<file path="src/rtl/phy_tx_lane_sched.sv">
// phy_tx_lane_sched: round-robin byte-slot scheduler for four TX lanes with COM training/idle fill.
// Optional SKP ordered-symbol insertion is enabled by defining PHY_TX_SKP_INSERT_EN.
module phy_tx_lane_sched #(
    parameter int unsigned SYNC_COUNT   = 4,
    parameter logic [7:0]  IDLE_SYM     = 8'hBC,
    parameter logic [7:0]  SKP_SYM      = 8'h1C,
    parameter int unsigned SKP_INTERVAL = 64
) (
    input  logic       clk4f,
    input  logic       reset,
    input  logic       in_rx_tx,
    input  logic [7:0] in0,
    input  logic [7:0] in1,
    input  logic [7:0] in2,
    input  logic [7:0] in3,
    input  logic [3:0] validmux41,
    output logic [3:0] grant,
    output logic [7:0] out_data,
    output logic       out_valid,
    output logic       out_k,
    output logic [1:0] out_lane,
    output logic [1:0] sched_state
);
    typedef enum logic [1:0] {S_IDLE = 2'd0, S_TRAIN = 2'd1, S_ACTIVE = 2'd2} state_t;

    state_t     r_state, w_state_nxt;
    logic [1:0] r_ptr, w_ptr_nxt, w_win, r_lane, w_lane_nxt;
    logic [7:0] r_cnt, w_cnt_nxt, r_data, w_data_nxt, w_lane_data;
    logic       r_valid, w_valid_nxt, r_k, w_k_nxt, w_found, w_skp, w_serve;

    // First valid lane at or after the pointer wins; loop runs downward so the lowest offset overrides.
    always_comb begin
        w_found = 1'b0;
        w_win   = r_ptr;
        for (int j = 3; j >= 0; j--) begin
            if (validmux41[r_ptr + 2'(j)]) begin
                w_found = 1'b1;
                w_win   = r_ptr + 2'(j);
            end
        end
    end

    assign w_lane_data = (w_win == 2'd0) ? in0 : (w_win == 2'd1) ? in1 : (w_win == 2'd2) ? in2 : in3;
    assign w_serve     = (r_state == S_ACTIVE) && in_rx_tx && !w_skp && w_found;
    assign grant       = w_serve ? (4'b0001 << w_win) : 4'd0;

`ifdef PHY_TX_SKP_INSERT_EN
    localparam int SW = $clog2(SKP_INTERVAL);
    logic [SW-1:0] r_slot;
    assign w_skp = (r_state == S_ACTIVE) && (r_slot == SW'(SKP_INTERVAL - 1));
    always_ff @(posedge clk4f or posedge reset) begin
        if (reset)
            r_slot <= '0;
        else if (r_state == S_ACTIVE && in_rx_tx)
            r_slot <= w_skp ? '0 : r_slot + 1'b1;
        else
            r_slot <= '0;
    end
`else
    // SKP_INTERVAL is always >= 2, so no slot is ever a SKP slot in this build.
    assign w_skp = (SKP_INTERVAL == 0);
`endif

    always_comb begin
        w_state_nxt = r_state;
        w_ptr_nxt   = r_ptr;
        w_cnt_nxt   = r_cnt;
        w_data_nxt  = IDLE_SYM;
        w_k_nxt     = 1'b1;
        w_valid_nxt = 1'b0;
        w_lane_nxt  = r_lane;
        if (!in_rx_tx) begin
            w_state_nxt = S_IDLE;
            w_ptr_nxt   = 2'd0;
        end else begin
            case (r_state)
                S_IDLE: begin
                    w_state_nxt = S_TRAIN;
                    w_cnt_nxt   = 8'd0;
                end
                S_TRAIN: begin
                    w_valid_nxt = 1'b1;
                    w_cnt_nxt   = r_cnt + 8'd1;
                    w_state_nxt = (r_cnt == 8'(SYNC_COUNT - 1)) ? S_ACTIVE : S_TRAIN;
                end
                S_ACTIVE: begin
                    w_valid_nxt = 1'b1;
                    w_data_nxt  = w_skp ? SKP_SYM : w_serve ? w_lane_data : IDLE_SYM;
                    w_k_nxt     = !w_serve;
                    w_lane_nxt  = w_serve ? w_win : r_lane;
                    w_ptr_nxt   = w_serve ? w_win + 2'd1 : r_ptr;
                end
                default: w_state_nxt = S_IDLE;
            endcase
        end
    end

    always_ff @(posedge clk4f or posedge reset) begin
        if (reset) begin
            r_state <= S_IDLE;
            r_ptr   <= 2'd0;
            r_cnt   <= 8'd0;
            r_data  <= IDLE_SYM;
            r_valid <= 1'b0;
            r_k     <= 1'b1;
            r_lane  <= 2'd0;
        end else begin
            r_state <= w_state_nxt;
            r_ptr   <= w_ptr_nxt;
            r_cnt   <= w_cnt_nxt;
            r_data  <= w_data_nxt;
            r_valid <= w_valid_nxt;
            r_k     <= w_k_nxt;
            r_lane  <= w_lane_nxt;
        end
    end

    assign out_data    = r_data;
    assign out_valid   = r_valid;
    assign out_k       = r_k;
    assign out_lane    = r_lane;
    assign sched_state = r_state;
endmodule

</file>
<file path="config.mk">
export PLATFORM = ihp-sg13g2
export DESIGN_NAME = phy_tx_lane_sched
export DESIGN_NICKNAME = d
export VERILOG_FILES = /design/src/rtl/phy_tx_lane_sched.sv
export SDC_FILE = /design/constraint.sdc
export NUM_CORES = 1
export LEC_CHECK = 0
export ABC_CLOCK_PERIOD_IN_PS = 3100
export BUFFER_PORTS_ARGS = -buffer_cell sg13g2_buf_2
export CORE_UTILIZATION = 55
export CTS_BUF_LIST = sg13g2_buf_8 sg13g2_buf_16
export DETAILED_ROUTE_END_ITERATION = 8
export PLACE_DENSITY_LB_ADDON = 0.3
export SYNTH_ARGS = -nofsm -noshare
export SYNTH_HDL_FRONTEND = slang
export SYNTH_SLANG_ARGS = --single-unit
</file>
<file path="constraint.sdc">
create_clock -name clk4f -period 3.1 [get_ports clk4f]
set_clock_uncertainty 0.15 [all_clocks]
set_input_delay 0.31 -clock clk4f [delete_from_list [all_inputs] [get_ports clk4f]]
set_output_delay 0.31 -clock clk4f [all_outputs]
set_load 0.05 [all_outputs]
</file>
### Yosys cells after proc, flatten, opt, wreduce, memory -nomap -nowiden

Cells that the tools add are included.

* ROM bits: 0
* flip-flop bits (word level): 24
* memories kept: 0
* word-level logic and storage cells: 69
* RAM bits: 0
* output and inout port bits: 18
* latch bits: 0
* input port bits: 39

* div/mod/pow operators: 0
* order comparisons: 4
* bitwise gates (word level): 0
* reduce and logical (&&, ||, !) cells: 10
* muxes and demuxes: 34
* equal/unequal tests: 8
* shifts and indexed selects: 1
* multiply operators: 0
* $add $sub $neg: 5

Operators by type and width (count)
* 8-bit 2-to-1 mux: 6
* 2-bit 2-to-1 mux: 9
* 8-bit one-hot mux with 2 select lines: 1
* 2-bit by 3-bit < comparator with 1-bit output, second input constant: 4
* 1-bit 2-to-1 mux: 12
* 8-bit by 1-bit adder with 8-bit output, second input constant: 1
* 1-bit binary-select mux with 2-bit select: 4
* 8-bit by 2-bit == test with 1-bit output, second input constant: 1
* 2-bit one-hot mux with 3 select lines: 1
* 2-bit by 1-bit adder with 2-bit output, second input constant: 2
* 2-bit adder, second input constant: 2
* 2-bit by 1-bit == test with 1-bit output, second input constant: 2
* 2-bit == test, second input constant: 2
* 2-bit zero test: 2
* 4-bit 2-to-1 mux: 1
* 2-bit by 1-bit inequality test with 1-bit output, second input constant: 2
* 2-bit AND reduction: 2
* 1-bit by 2-bit << shifter with 4-bit output, first input constant: 1
* 3-bit AND reduction: 1
* 1-bit logical AND: 2
* 2-bit inequality test, second input constant: 1
* 2-bit nonzero test: 1
* 2-bit OR reduction: 1
* 1-bit zero test: 1

### Logic depth before layout (Yosys ltp)

Gate-level depths: netlist of run 1.

* depth in word-level cells: 14
* gate-level depth with buffers: 8
* depth with buffers taken out: 6

### Worst setup path before layout of run 1

Ideal clock, no wire load.

* path kind: reg-to-output
* start: register r_state[1], in the netlist sched_state[1]
* end: output grant[0]
* arrival: 1.185 ns
* setup slack: 1.455 ns
* stages on the path, launching flop included: 8
* path buffers: 1
* path through: dfrbpq_1 > inv_1 > nor2_1 > nand3_1 > buf_4 > inv_2 > nand2b_2 > nor2_1

* word-level cells in the longest chain between the ends: 4

RTL lines
* start: declaration: RTL line 26 `state_t r_state, w_state_nxt;`
* start signal: assignment: RTL line 108 `r_state <= w_state_nxt;`
* 2-bit == test: RTL line 44 `assign w_serve = (r_state == S_ACTIVE) && in_rx_tx && !w_skp && w_found;`
* 1-bit logical AND (2 in a row): RTL line 44
* 4-bit 2-to-1 mux: RTL line 45 `assign grant = w_serve ? (4'b0001 << w_win) : 4'd0;`
* end: declaration: RTL line 17 `output logic [3:0] grant,`

No other way between the ends.

### Final worst setup path of run 1

* start: input validmux41[0]
* end: output grant[3]

* word-level cells in the longest chain between the ends: 8
* elaborated cells on any way between the ends: 19

RTL lines
* start: declaration: RTL line 16 `input logic [3:0] validmux41,`
* 1-bit binary-select mux with 2-bit select: RTL line 36 `if (validmux41[r_ptr + 2'(j)]) begin`
* 1-bit 2-to-1 mux (not written as such): RTL line 36
* 2-bit 2-to-1 mux / 1-bit 2-to-1 mux (equally long branches) (4 in a row): RTL line 36
* 1-bit by 2-bit << shifter with 4-bit output / 1-bit logical AND (equally long branches): RTL line 45, 44
* 4-bit 2-to-1 mux *: RTL line 45

Every way passes the cells marked *; elsewhere a longest branch is shown, timed or not. The select of a mux whose other input is x is not followed.

==> impl_results.md, run 1 <==
- Largest net degree at the start of global routing: 9
- Worst Hold Depth: 2
- CTS tree: done
- Core Area: 4740 um^2
- Pwr per Cell Area: 243 nW/um^2
- Metal2 WL: 3190 um
- Synth top area share: 0.436
- Die height: 105 um
- Total nets after synthesis: 212
- Routed vias/inst: 6.18
- Yosys top cell by area: dfrbpq_1
- Critical Path Fanout Max: 8
- Pins over their fanout limit: 0
- Share of layout cells above drive strength 1: 0.302
- Main synth FF type: dfrbpq_1
- Die X: 105 um
- Antenna violations before repair: 0
- First-pass GRT wire length: 9110 um
- Startpoint Class: input pin
- Flop2flop setup slack: 1.55 ns
- Synth warnings: 1
- GR Overflow Total: 0
- Utilization after layout: 0.689
- DRC Markers: 0
- Clk pin slew, worst setup/hold paths: 0.03 ns
- Relative slew margins: 0.801
- Hold violation count in the final report: 0
- CTS buffer count: 5
- Vias in the first global route: 1465
- Final wirelength: 5710 um
- Synth area leaders: dfrbpq_1 (44%), o21ai_1 (6.7%), a21o_1 (4.7%), inv_1 (4.2%), mux2_2 (3.7%)
- # setup viols final: 0
- NumNets Final: 276
- Metal3 wire length: 2270 um
- DR iter-0 viols: 91
- Fmax: 498 MHz
- Pre-antenna DRT Iters: 4
- DR top layer: Metal4
- Setup WS pre-CTS: 1.13 ns
- CTS sink count: 24
- HPWL after DPL: 4690 um
- Register area: 1180 um^2
- Leak pwr: 0.113 uW
- Number of max-cap violations: 0
- Mapped Avg Cell Area: 15.6 um^2
- CP Capture Type: primary output
- Maximum vdd drop: 1200 uV
- Total track usage: 0.0767
- Outcome: finished, final reports clean
- I/O Pins: 57
- Well tap count: 0
- Post-CTS sizing: 0
- Initial Util: 0.570
- Design Power: 794 uW
- # rows: 18
- Clock Latency Late Sink: 0.14 ns
- Wire length per cell: 24.3 um
- Setup_tns: 0 ns
- Most common cell in the netlist: dfrbpq_1
- Worst-Margin Slew: 0.500 ns
- CP Launch Point: validmux41[0]
- Synth top cells by count: dfrbpq_1 (24), inv_1 (21), o21ai_1 (20)
- Root Buffer Master: buf_8
- R2R Path Start: r_ptr[1]
- # Post-CTS Setup Buffers: 0
- Crit Path Class: input pin to primary output
- Die ar.: 11000 um^2
- Tcrit/Tclk final: 0.648
- Layout area overhead: 20.9%
- Worst R2R End: out_data[1]
- CP Data Arrival Time: 1.55 ns
- Routed via count: 1453
- Hold Path Class: flop to flop
- DRT antenna net count: 0
- Cell area after synthesis: 2700 um^2
- Hold_sp: out_lane[1]
- Slew Viols, Final: 0
- Post-synthesis cell type count: 32
- RSZ-0062 raised after global routing: no
- GPL Wtd Cong: 0.591
- Worst EP required: 2.64 ns
- Footprint of the multi-input gates: 1260 um^2
- Cells after synthesis: 173
- Port Buffer Count: 56
- H-tree depth: 2
- Final hold slack: 0.141 ns
- Period minus WS final: 2.01 ns
- Seq/Total Area, Yosys: 0.436
- WL Metal4: 248 um
- Seq cells post-synth: 24
- Fillers: 232
- Worst Hold Path EP: out_lane[1]
- Setup WS post-layout: 1.09 ns
- Worst-case reg-to-reg path depth: 5
- Inserted Diodes: 0
- Clk buf depth: 2
- Hold buffers post-CTS: 0
[report_power, final]
| part | internal [uW] | switching [uW] | total, uW |
|---|---|---|---|
| Combinational | 54.6 | 66.1 | 121 |
| Clock | 119 | 70.9 | 190 |
| Sequential | 462 | 21.6 | 484 |
[worst max path at each step]
| stage | slack, ns | end |
|---|---|---|
| detailed placement | 1.13 | grant[3] |
| finish | 1.09 | grant[3] |
| global route | 0.97 | grant[1] |
| floorplan | 1.46 | grant[0] |
| global placement | 1.20 | grant[1] |
| CTS | 1.13 | grant[3] |
[worst max-delay path: stages]
cell	delay, ns
buf_2	0.08
nor2_1	0.10
o21ai_1	0.11
a221oi_1	0.43
and2_1	0.27
and2_1	0.12
buf_2	0.14
[registers in the layout, indices dropped and copies added, names as in the netlist]
register,flops
r_ptr,2
r_cnt,8
out_k,1
out_valid,1
out_lane,2
out_data,8
sched_state,2
[layer usage]
layer | track usage | vias up
Metal5 | 0 | -
Metal3 | 0.105 | 53
Metal4 | 0.00492 | 0
Metal1 | - | 747
Metal2 | 0.212 | 653
[per-stage QoR]
step                instance area (um^2)  std cells
global placement                    3140        230
CTS                                 3260        235
floorplan                           2700        173
detailed placement                  3140        230
global route                        3260        235
finish                              3260        235
[final cells by class]
cell class | instances | area share
Multi-Input combinational cell | 117 | 0.386
Sequential cell | 24 | 0.360
Inverter | 22 | 0.0373
Clock buffer | 5 | 0.0362
Timing Repair Buffer | 67 | 0.180
[cells by family after synthesis]
kind of cell | share of synthesized area
xor+xnor | 0.0108
mux | 0.0706
compound gates | 0.169
flops | 0.436
simple gates | 0.216
buf+inv | 0.0975
[cell usage in the layout, fill, tap and decap left out, drive strengths merged]
cell type / instances
nor2b: 1
and2: 5
a21o: 10
and4: 1
or3: 1
nor4: 3
nor3: 6
xor2: 1
buf: 72
or2: 1
a221oi: 4
xnor2: 1
dfrbpq: 24
nand2: 7
nor2: 9
a22oi: 5
nand3: 11
nand3b: 1
a21oi: 4
o21ai: 20
inv: 22
mux2: 10
nand4: 7
nand2b: 9
(Power assumes the default switching activity.)
==> inputs of run 2 (changes only) <==
--- a/config.mk
+++ b/config.mk
@@ -5,9 +5,11 @@
 export SDC_FILE = /design/constraint.sdc
 export NUM_CORES = 1
 export LEC_CHECK = 0
-export ABC_CLOCK_PERIOD_IN_PS = 3100
+export ABC_AREA = 1
+export ABC_CLOCK_PERIOD_IN_PS = 1700
 export BUFFER_PORTS_ARGS = -buffer_cell sg13g2_buf_2
-export CORE_UTILIZATION = 55
+export CORE_ASPECT_RATIO = 1.5
+export CORE_UTILIZATION = 47
 export CTS_BUF_LIST = sg13g2_buf_8 sg13g2_buf_16
 export DETAILED_ROUTE_END_ITERATION = 8
 export PLACE_DENSITY_LB_ADDON = 0.3
==> constraint.sdc (replaced) <==
create_clock -name clk4f -period 1.7 [get_ports clk4f]
set_clock_uncertainty 0.15 [all_clocks]
set_input_delay 0.17 -clock clk4f [delete_from_list [all_inputs] [get_ports clk4f]]
set_output_delay 0.17 -clock clk4f [all_outputs]
set_load 0.05 [all_outputs]
==> run 2 against run 1 <==
Worst setup slack lost 1.0 ns. Final cell count rose by 20%. Sequential cell count did not move. First-iteration DRC count rose by 16%. Synthesized cell count increased by 20%. Combinational power rose to 3.2 times the previous value. Core utilization decreased by 5.9 points. Sequential share of layout area decreased by 3.0 points.
==> impl_results.md, run 2 <==
- HPWL after DPL: 4690 um
- CP Data Arrival Time: 1.29 ns
- Cells along the critical path: buf_8 -> xnor2_1 -> buf_1 -> a21oi_2 -> nor2_2 -> nand2_2 -> nand2_1 -> nand2_2 -> nand2_2 -> inv_2 -> nor3_2 -> buf_8
- Synth top cells by count: nand2_1 (35), inv_1 (31), dfrbpq_1 (24)
- Commonest non-fill, non-tap cell in the layout: buf_2
- First-pass GRT wire length: 8780 um
- Final hold slack: 0.0551 ns
- Pwr per Cell Area: 456 nW/um^2
- DRT antenna net count: 0
- Core Area: 5660 um^2
- Compound-Gate Fraction of Synth Area: 0.0989
- Flop2flop setup slack: 0.11 ns
- Clk buf depth: 2
- Pint: 1230 uW
- CP dominant cell by count: nand2_2
- Final Instance Area: 3570 um^2
- Routed via count: 1469
- Hold Path Class: input pin to flop
- Maximum vdd drop: 6860 uV
- Synth top area share: 0.419
- Outcome: finished, final reports clean
- Yosys top cell by area: dfrbpq_1
- Commonest non-fill, non-tap cells in the layout: buf_2 (56), inv_1 (30), nand2_1 (30)
- Cell area after synthesis: 2810 um^2
- Die X: 98.1 um
- Hold violation count in the final report: 0
- Worst-Margin Slew: 0.212 ns
- Post-synthesis simple-gate area fraction: 0.357
- Clk pwr share: 0.212
- Dpl cell area: 3300 um^2
- Fmax: 622 MHz
- Root Buffer Master: buf_8
- Final wirelength: 5620 um
- Utilization after layout: 0.630
- Die ar.: 12700 um^2
- Die height: 130 um
- Total nets after synthesis: 246
- CTS buffer count: 5
- Worst stage delay on the critical path: 0.19 ns
- Startpoint Class: flop
- Layout area overhead: 27.0%
- Worst R2R End: out_data[3]
- CTS sink count: 24
- CP Capture Type: primary output
- Port Buffer Count: 56
- Total track usage: 0.0633
- Well tap count: 0
- Most common cell in the netlist: nand2_1
- Worst Hold Depth: 3
- Vias in the first global route: 1482
- Main synth FF type: dfrbpq_1
- Number of max-cap violations: 0
- RSZ-0062 raised after global routing: yes
- H-tree depth: 2
- Setup WS pre-CTS: 0.0571 ns
- Critical path's slowest cell: dfrbpq_2
- Inserted Diodes: 0
- Setup WS post-layout: 0.0928 ns
- Fillers: 335
- Setup_tns: 0 ns
- Leak pwr: 0.145 uW
- Cells after synthesis: 207
- Critical Path Fanout Max: 7
- Net Sw Frac: 0.245
- Relative slew margins: 0.916
- CTS tree: done
- Switch Pwr: 398 uW
- Largest family of logic cells by synthesized area: simple AND/OR/NAND/NOR gates
- Post-synthesis xor/xnor area fraction: 0.0103
- Seq/Total Area, Yosys: 0.419
- Largest net degree at the start of global routing: 9
- # rows: 24
- NumNets Final: 323
- Post-synthesis cell type count: 30
- Pins over their fanout limit: 0
- Worst-case reg-to-reg path depth: 13
- Wire length per cell: 19.9 um
- Crit Path Class: flop to primary output
- GPL Wtd Cong: 0.528
- Antenna violations before repair: 0
- Sequential power share: 0.550
- Hold_sp: in_rx_tx
- DRC Markers: 0
- Mapped Avg Cell Area: 13.6 um^2
- Tcrit/Tclk final: 0.945
- Clk pin slew, worst setup/hold paths: 0.03 ns
- Slew Viols, Final: 0
- Routed vias/inst: 5.21
- Period minus WS final: 1.61 ns
- DR iter-0 viols: 106
- GR Overflow Total: 0
- Worst Hold Path EP: r_ptr[0]
- I/O Pins: 57
- Pre-antenna DRT Iters: 4
- Synth warnings: 1
- Worst EP required: 1.38 ns
- Logic pwr share: 0.238
- Clock Latency Late Sink: 0.14 ns
- Initial Util: 0.496
- # setup viols final: 0
- Share of layout cells above drive strength 1: 0.351
- Mux cell area share after synthesis: 0
- Seq cells post-synth: 24
- R2R Path Start: r_ptr[0]
- Synth area leaders: dfrbpq_1 (42%), nand2_1 (9.0%), inv_1 (6.0%), nor2_1 (5.7%), a21oi_1 (5.2%)
[run 2: power groups by stage]
stage / clock network (uW) / logic (uW) / registers, uW
after global routing: 369 / 428 / 901
after detailed placement: 0 / 370 / 901
final: 344 / 388 / 895
after CTS: 349 / 378 / 895
after global placement: 0 / 366 / 901
after floorplan: 0 / 220 / 956
[run 2: final cells by class]
cell class,instances,area (um^2),share of cell area
multi-input combinational,144,1340,0.377
sequential,24,1180,0.331
timing repair buffer,76,724,0.203
inverter,33,200,0.0560
clock buffer,5,118,0.0331
[run 2: how the worst max path moves through the flow]
stage | startpoint | endpoint | slack [ns] | cells after the start
4_1_cts | r_ptr[0] | grant[0] | 0.02 | 13
5_1_grt | r_ptr[0] | grant[0] | -0.03 | 12
3_3_place_gp | r_ptr[0] | grant[0] | 0.13 | 12
6_report | r_ptr[0] | grant[0] | 0.09 | 12
2_1_floorplan | r_ptr[0] | r_ptr[1] | 0.06 | 11
3_5_place_dp | r_ptr[0] | out_data[3] | 0.06 | 13
[run 2: kinds of logic after synthesis]
kind of cell              after synthesis
buffers and inverters                  39
and+or+nand+nor                       113
xor gates and xnor gates                2
DFF                                    24
AOI/OAI and AO/OA                      29
[run 2: worst max-delay path, delay by kind of cell (launching register included)]
family / cells / cell delay, ns
AOI/OAI and AO/OA: 1 / 0.04
xor gates and xnor gates: 1 / 0.13
buffers and inverters: 4 / 0.37
DFF: 1 / 0.19
and+or+nand+nor: 6 / 0.41
[run 2: what timing repair did]
| item | 4_1_cts | 5_1_grt |
|---|---|---|
| pin swaps | 2 | 5 |
| endpoints found under the setup margin | 3 | 12 |
| resized for setup | 5 | 18 |
| setup buffers | 2 | 4 |
| hold buffers | 0 | 0 |
[run 2: per-layer routing]
metal   track usage  vias to the layer above  routed length (um)
Metal1            -                      835                   -
Metal2        0.176                      602                3350
Metal3       0.0857                       32                2090
Metal4     0.000370                        0                 170
Metal5            0                        -                   0
[run 2: through the flow]
stage               total power, uW  cells
floorplan                      1180    207
global placement               1270    271
detailed placement             1270    271
CTS                            1620    278
global route                   1700    282
finish                         1630    282
==> inputs of run 3 (changes only) <==
--- a/config.mk
+++ b/config.mk
@@ -9,10 +9,12 @@
 export ABC_CLOCK_PERIOD_IN_PS = 1700
 export BUFFER_PORTS_ARGS = -buffer_cell sg13g2_buf_2
 export CORE_ASPECT_RATIO = 1.5
+export CORE_MARGIN = 24
 export CORE_UTILIZATION = 47
 export CTS_BUF_LIST = sg13g2_buf_8 sg13g2_buf_16
 export DETAILED_ROUTE_END_ITERATION = 8
 export PLACE_DENSITY_LB_ADDON = 0.3
+export SKIP_LAST_GASP = 1
 export SYNTH_ARGS = -nofsm -noshare
 export SYNTH_HDL_FRONTEND = slang
 export SYNTH_SLANG_ARGS = --single-unit
==> run 3 against run 2 <==
Sequential share of layout area fell by 0.084 points. Worst setup slack got worse by 0.016 ns. Sequential power barely moved. First-iteration DRC count is 11% lower. Via count is 3.2% higher. Critical path type unchanged. Critical endpoint unchanged.
==> impl_results.md, run 3 (synthesized netlist as in run 2, its figures left out) <==
- Startpoint Class: flop
- Initial Util: 0.492
- Clk pin slew, worst setup/hold paths: 0.03 ns
- Clock Latency Late Sink: 0.14 ns
- # rows: 24
- Pre-antenna DRT Iters: 4
- Wire length per cell: 21.3 um
- Routed via count: 1516
- Well tap count: 0
- Maximum vdd drop: 6430 uV
- Vias in the first global route: 1525
- GPL Wtd Cong: 0.521
- Tcrit/Tclk final: 0.955
- Hold violation count in the final report: 0
- CP Capture Type: primary output
- Design Power: 1630 uW
- CTS tree: done
- Die height: 143 um
- Fmax: 616 MHz
- Outcome: finished, final reports clean
- Slew Viols, Final: 0
- Relative slew margins: 0.915
- Footprint of the multi-input gates: 1340 um^2
- Crit Path Class: flop to primary output
- Leak pwr: 0.151 uW
- DRC Markers: 0
- Pwr per Cell Area: 457 nW/um^2
- Final Instance Area: 3570 um^2
- Hold buffers post-CTS: 0
- Core Area: 5700 um^2
- Die X: 111 um
- Critical Path Fanout Max: 8
- Dpl cell area: 3320 um^2
- HPWL after DPL: 5130 um
- Antenna violations before repair: 0
- Hold Path Class: input pin to flop
- I/O Pins: 57
- Final wirelength: 6040 um
- DR iter-0 viols: 94
- CTS sink count: 24
- H-tree depth: 2
- Routed vias/inst: 5.34
- NumNets Final: 325
- Commonest non-fill, non-tap cell in the layout: buf_2
- Worst-Margin Slew: 0.213 ns
- Commonest non-fill, non-tap cells in the layout: buf_2 (56), inv_1 (30), nand2_1 (30)
- Fillers: 329
- Share of layout cells above drive strength 1: 0.345
- # setup viols final: 0
- Root Buffer Master: buf_8
- Total track usage: 0.0538
- CTS buffer count: 5
- Port Buffer Count: 56
- RSZ-0062 raised after global routing: yes
- Inserted Diodes: 0
- Clk buf depth: 2
- Period minus WS final: 1.62 ns
- Number of max-cap violations: 0
- Largest net degree at the start of global routing: 9
- DRT antenna net count: 0
- Register area: 1180 um^2
- Worst EP required: 1.38 ns
- Die ar.: 15800 um^2
- Layout area overhead: 27.3%
- CP Data Arrival Time: 1.30 ns
- First-pass GRT wire length: 9470 um
- GR Overflow Total: 0
- Pins over their fanout limit: 0
-- run 3: path summary, 6_finish.rpt --
| path | slack, ns | cells past startpoint | startpoint | to |
|---|---|---|---|---|
| min reg2reg | 0.16 | 2 | out_lane[1] | out_lane[1] |
| max reg2reg | 0.11 | 13 | r_ptr[0] | out_data[3] |
| max | 0.08 | 12 | r_ptr[0] | grant[0] |
| min in group asynchronous | 0.15 | 2 | reset | r_cnt[6] |
| min | 0.07 | 3 | in3[0] | out_data[0] |
| max in group asynchronous | 0.97 | 3 | reset | r_ptr[0] |
-- run 3: power breakdown --
part | switching, uW | internal [uW] | total [uW]
combinational | 253 | 145 | 398
clock | 121 | 216 | 338
sequential | 27.3 | 869 | 897
-- run 3: critical path: stages, from the launching register on --
cell,delay [ns]
dfrbpq_2,0.20
buf_8,0.09
xnor2_1,0.11
buf_1,0.11
nand2_2,0.05
nand2_1,0.05
nand2_2,0.06
nand2_2,0.04
nand3_1,0.10
nand2_2,0.08
inv_2,0.05
nor3_2,0.11
buf_8,0.12
-- run 3: cell type report --
cell class,instances,share of cell area
clock buffers,5,0.0330
inverters,33,0.0558
multi-input cells,144,0.375
flip-flops and latches,24,0.330
repair buffers,78,0.207
-- run 3: repair_timing --
action	4_1_cts	5_1_grt
endpoints found under the setup margin	1	12
pin swaps	2	5
setup buffers	1	5
gates resized for setup	3	18
-- run 3: per-stage QoR --
step / worst slack, ns / hold WS (ns) / setup TNS, ns / instances / util
global placement: 0.0669 / 0.148 / 0 / 273 / 0.581
CTS: 0.00455 / 0.0531 / 0 / 279 / 0.607
finish: 0.0772 / 0.0665 / 0 / 284 / 0.627
global route: -0.0431 / 0.0693 / -0.118 / 284 / 0.627
detailed placement: 0.0696 / 0.152 / 0 / 273 / 0.581
floorplan: 0.0587 / 0.112 / 0 / 207 / -
-- run 3: routing by layer --
layer   GRT usage  wire length [um]  vias to the layer above
Metal5          0                 0                        -
Metal4          0               152                        0
Metal3     0.0736              2340                       29
Metal2      0.152              3550                      653
Metal1          -                 -                      834
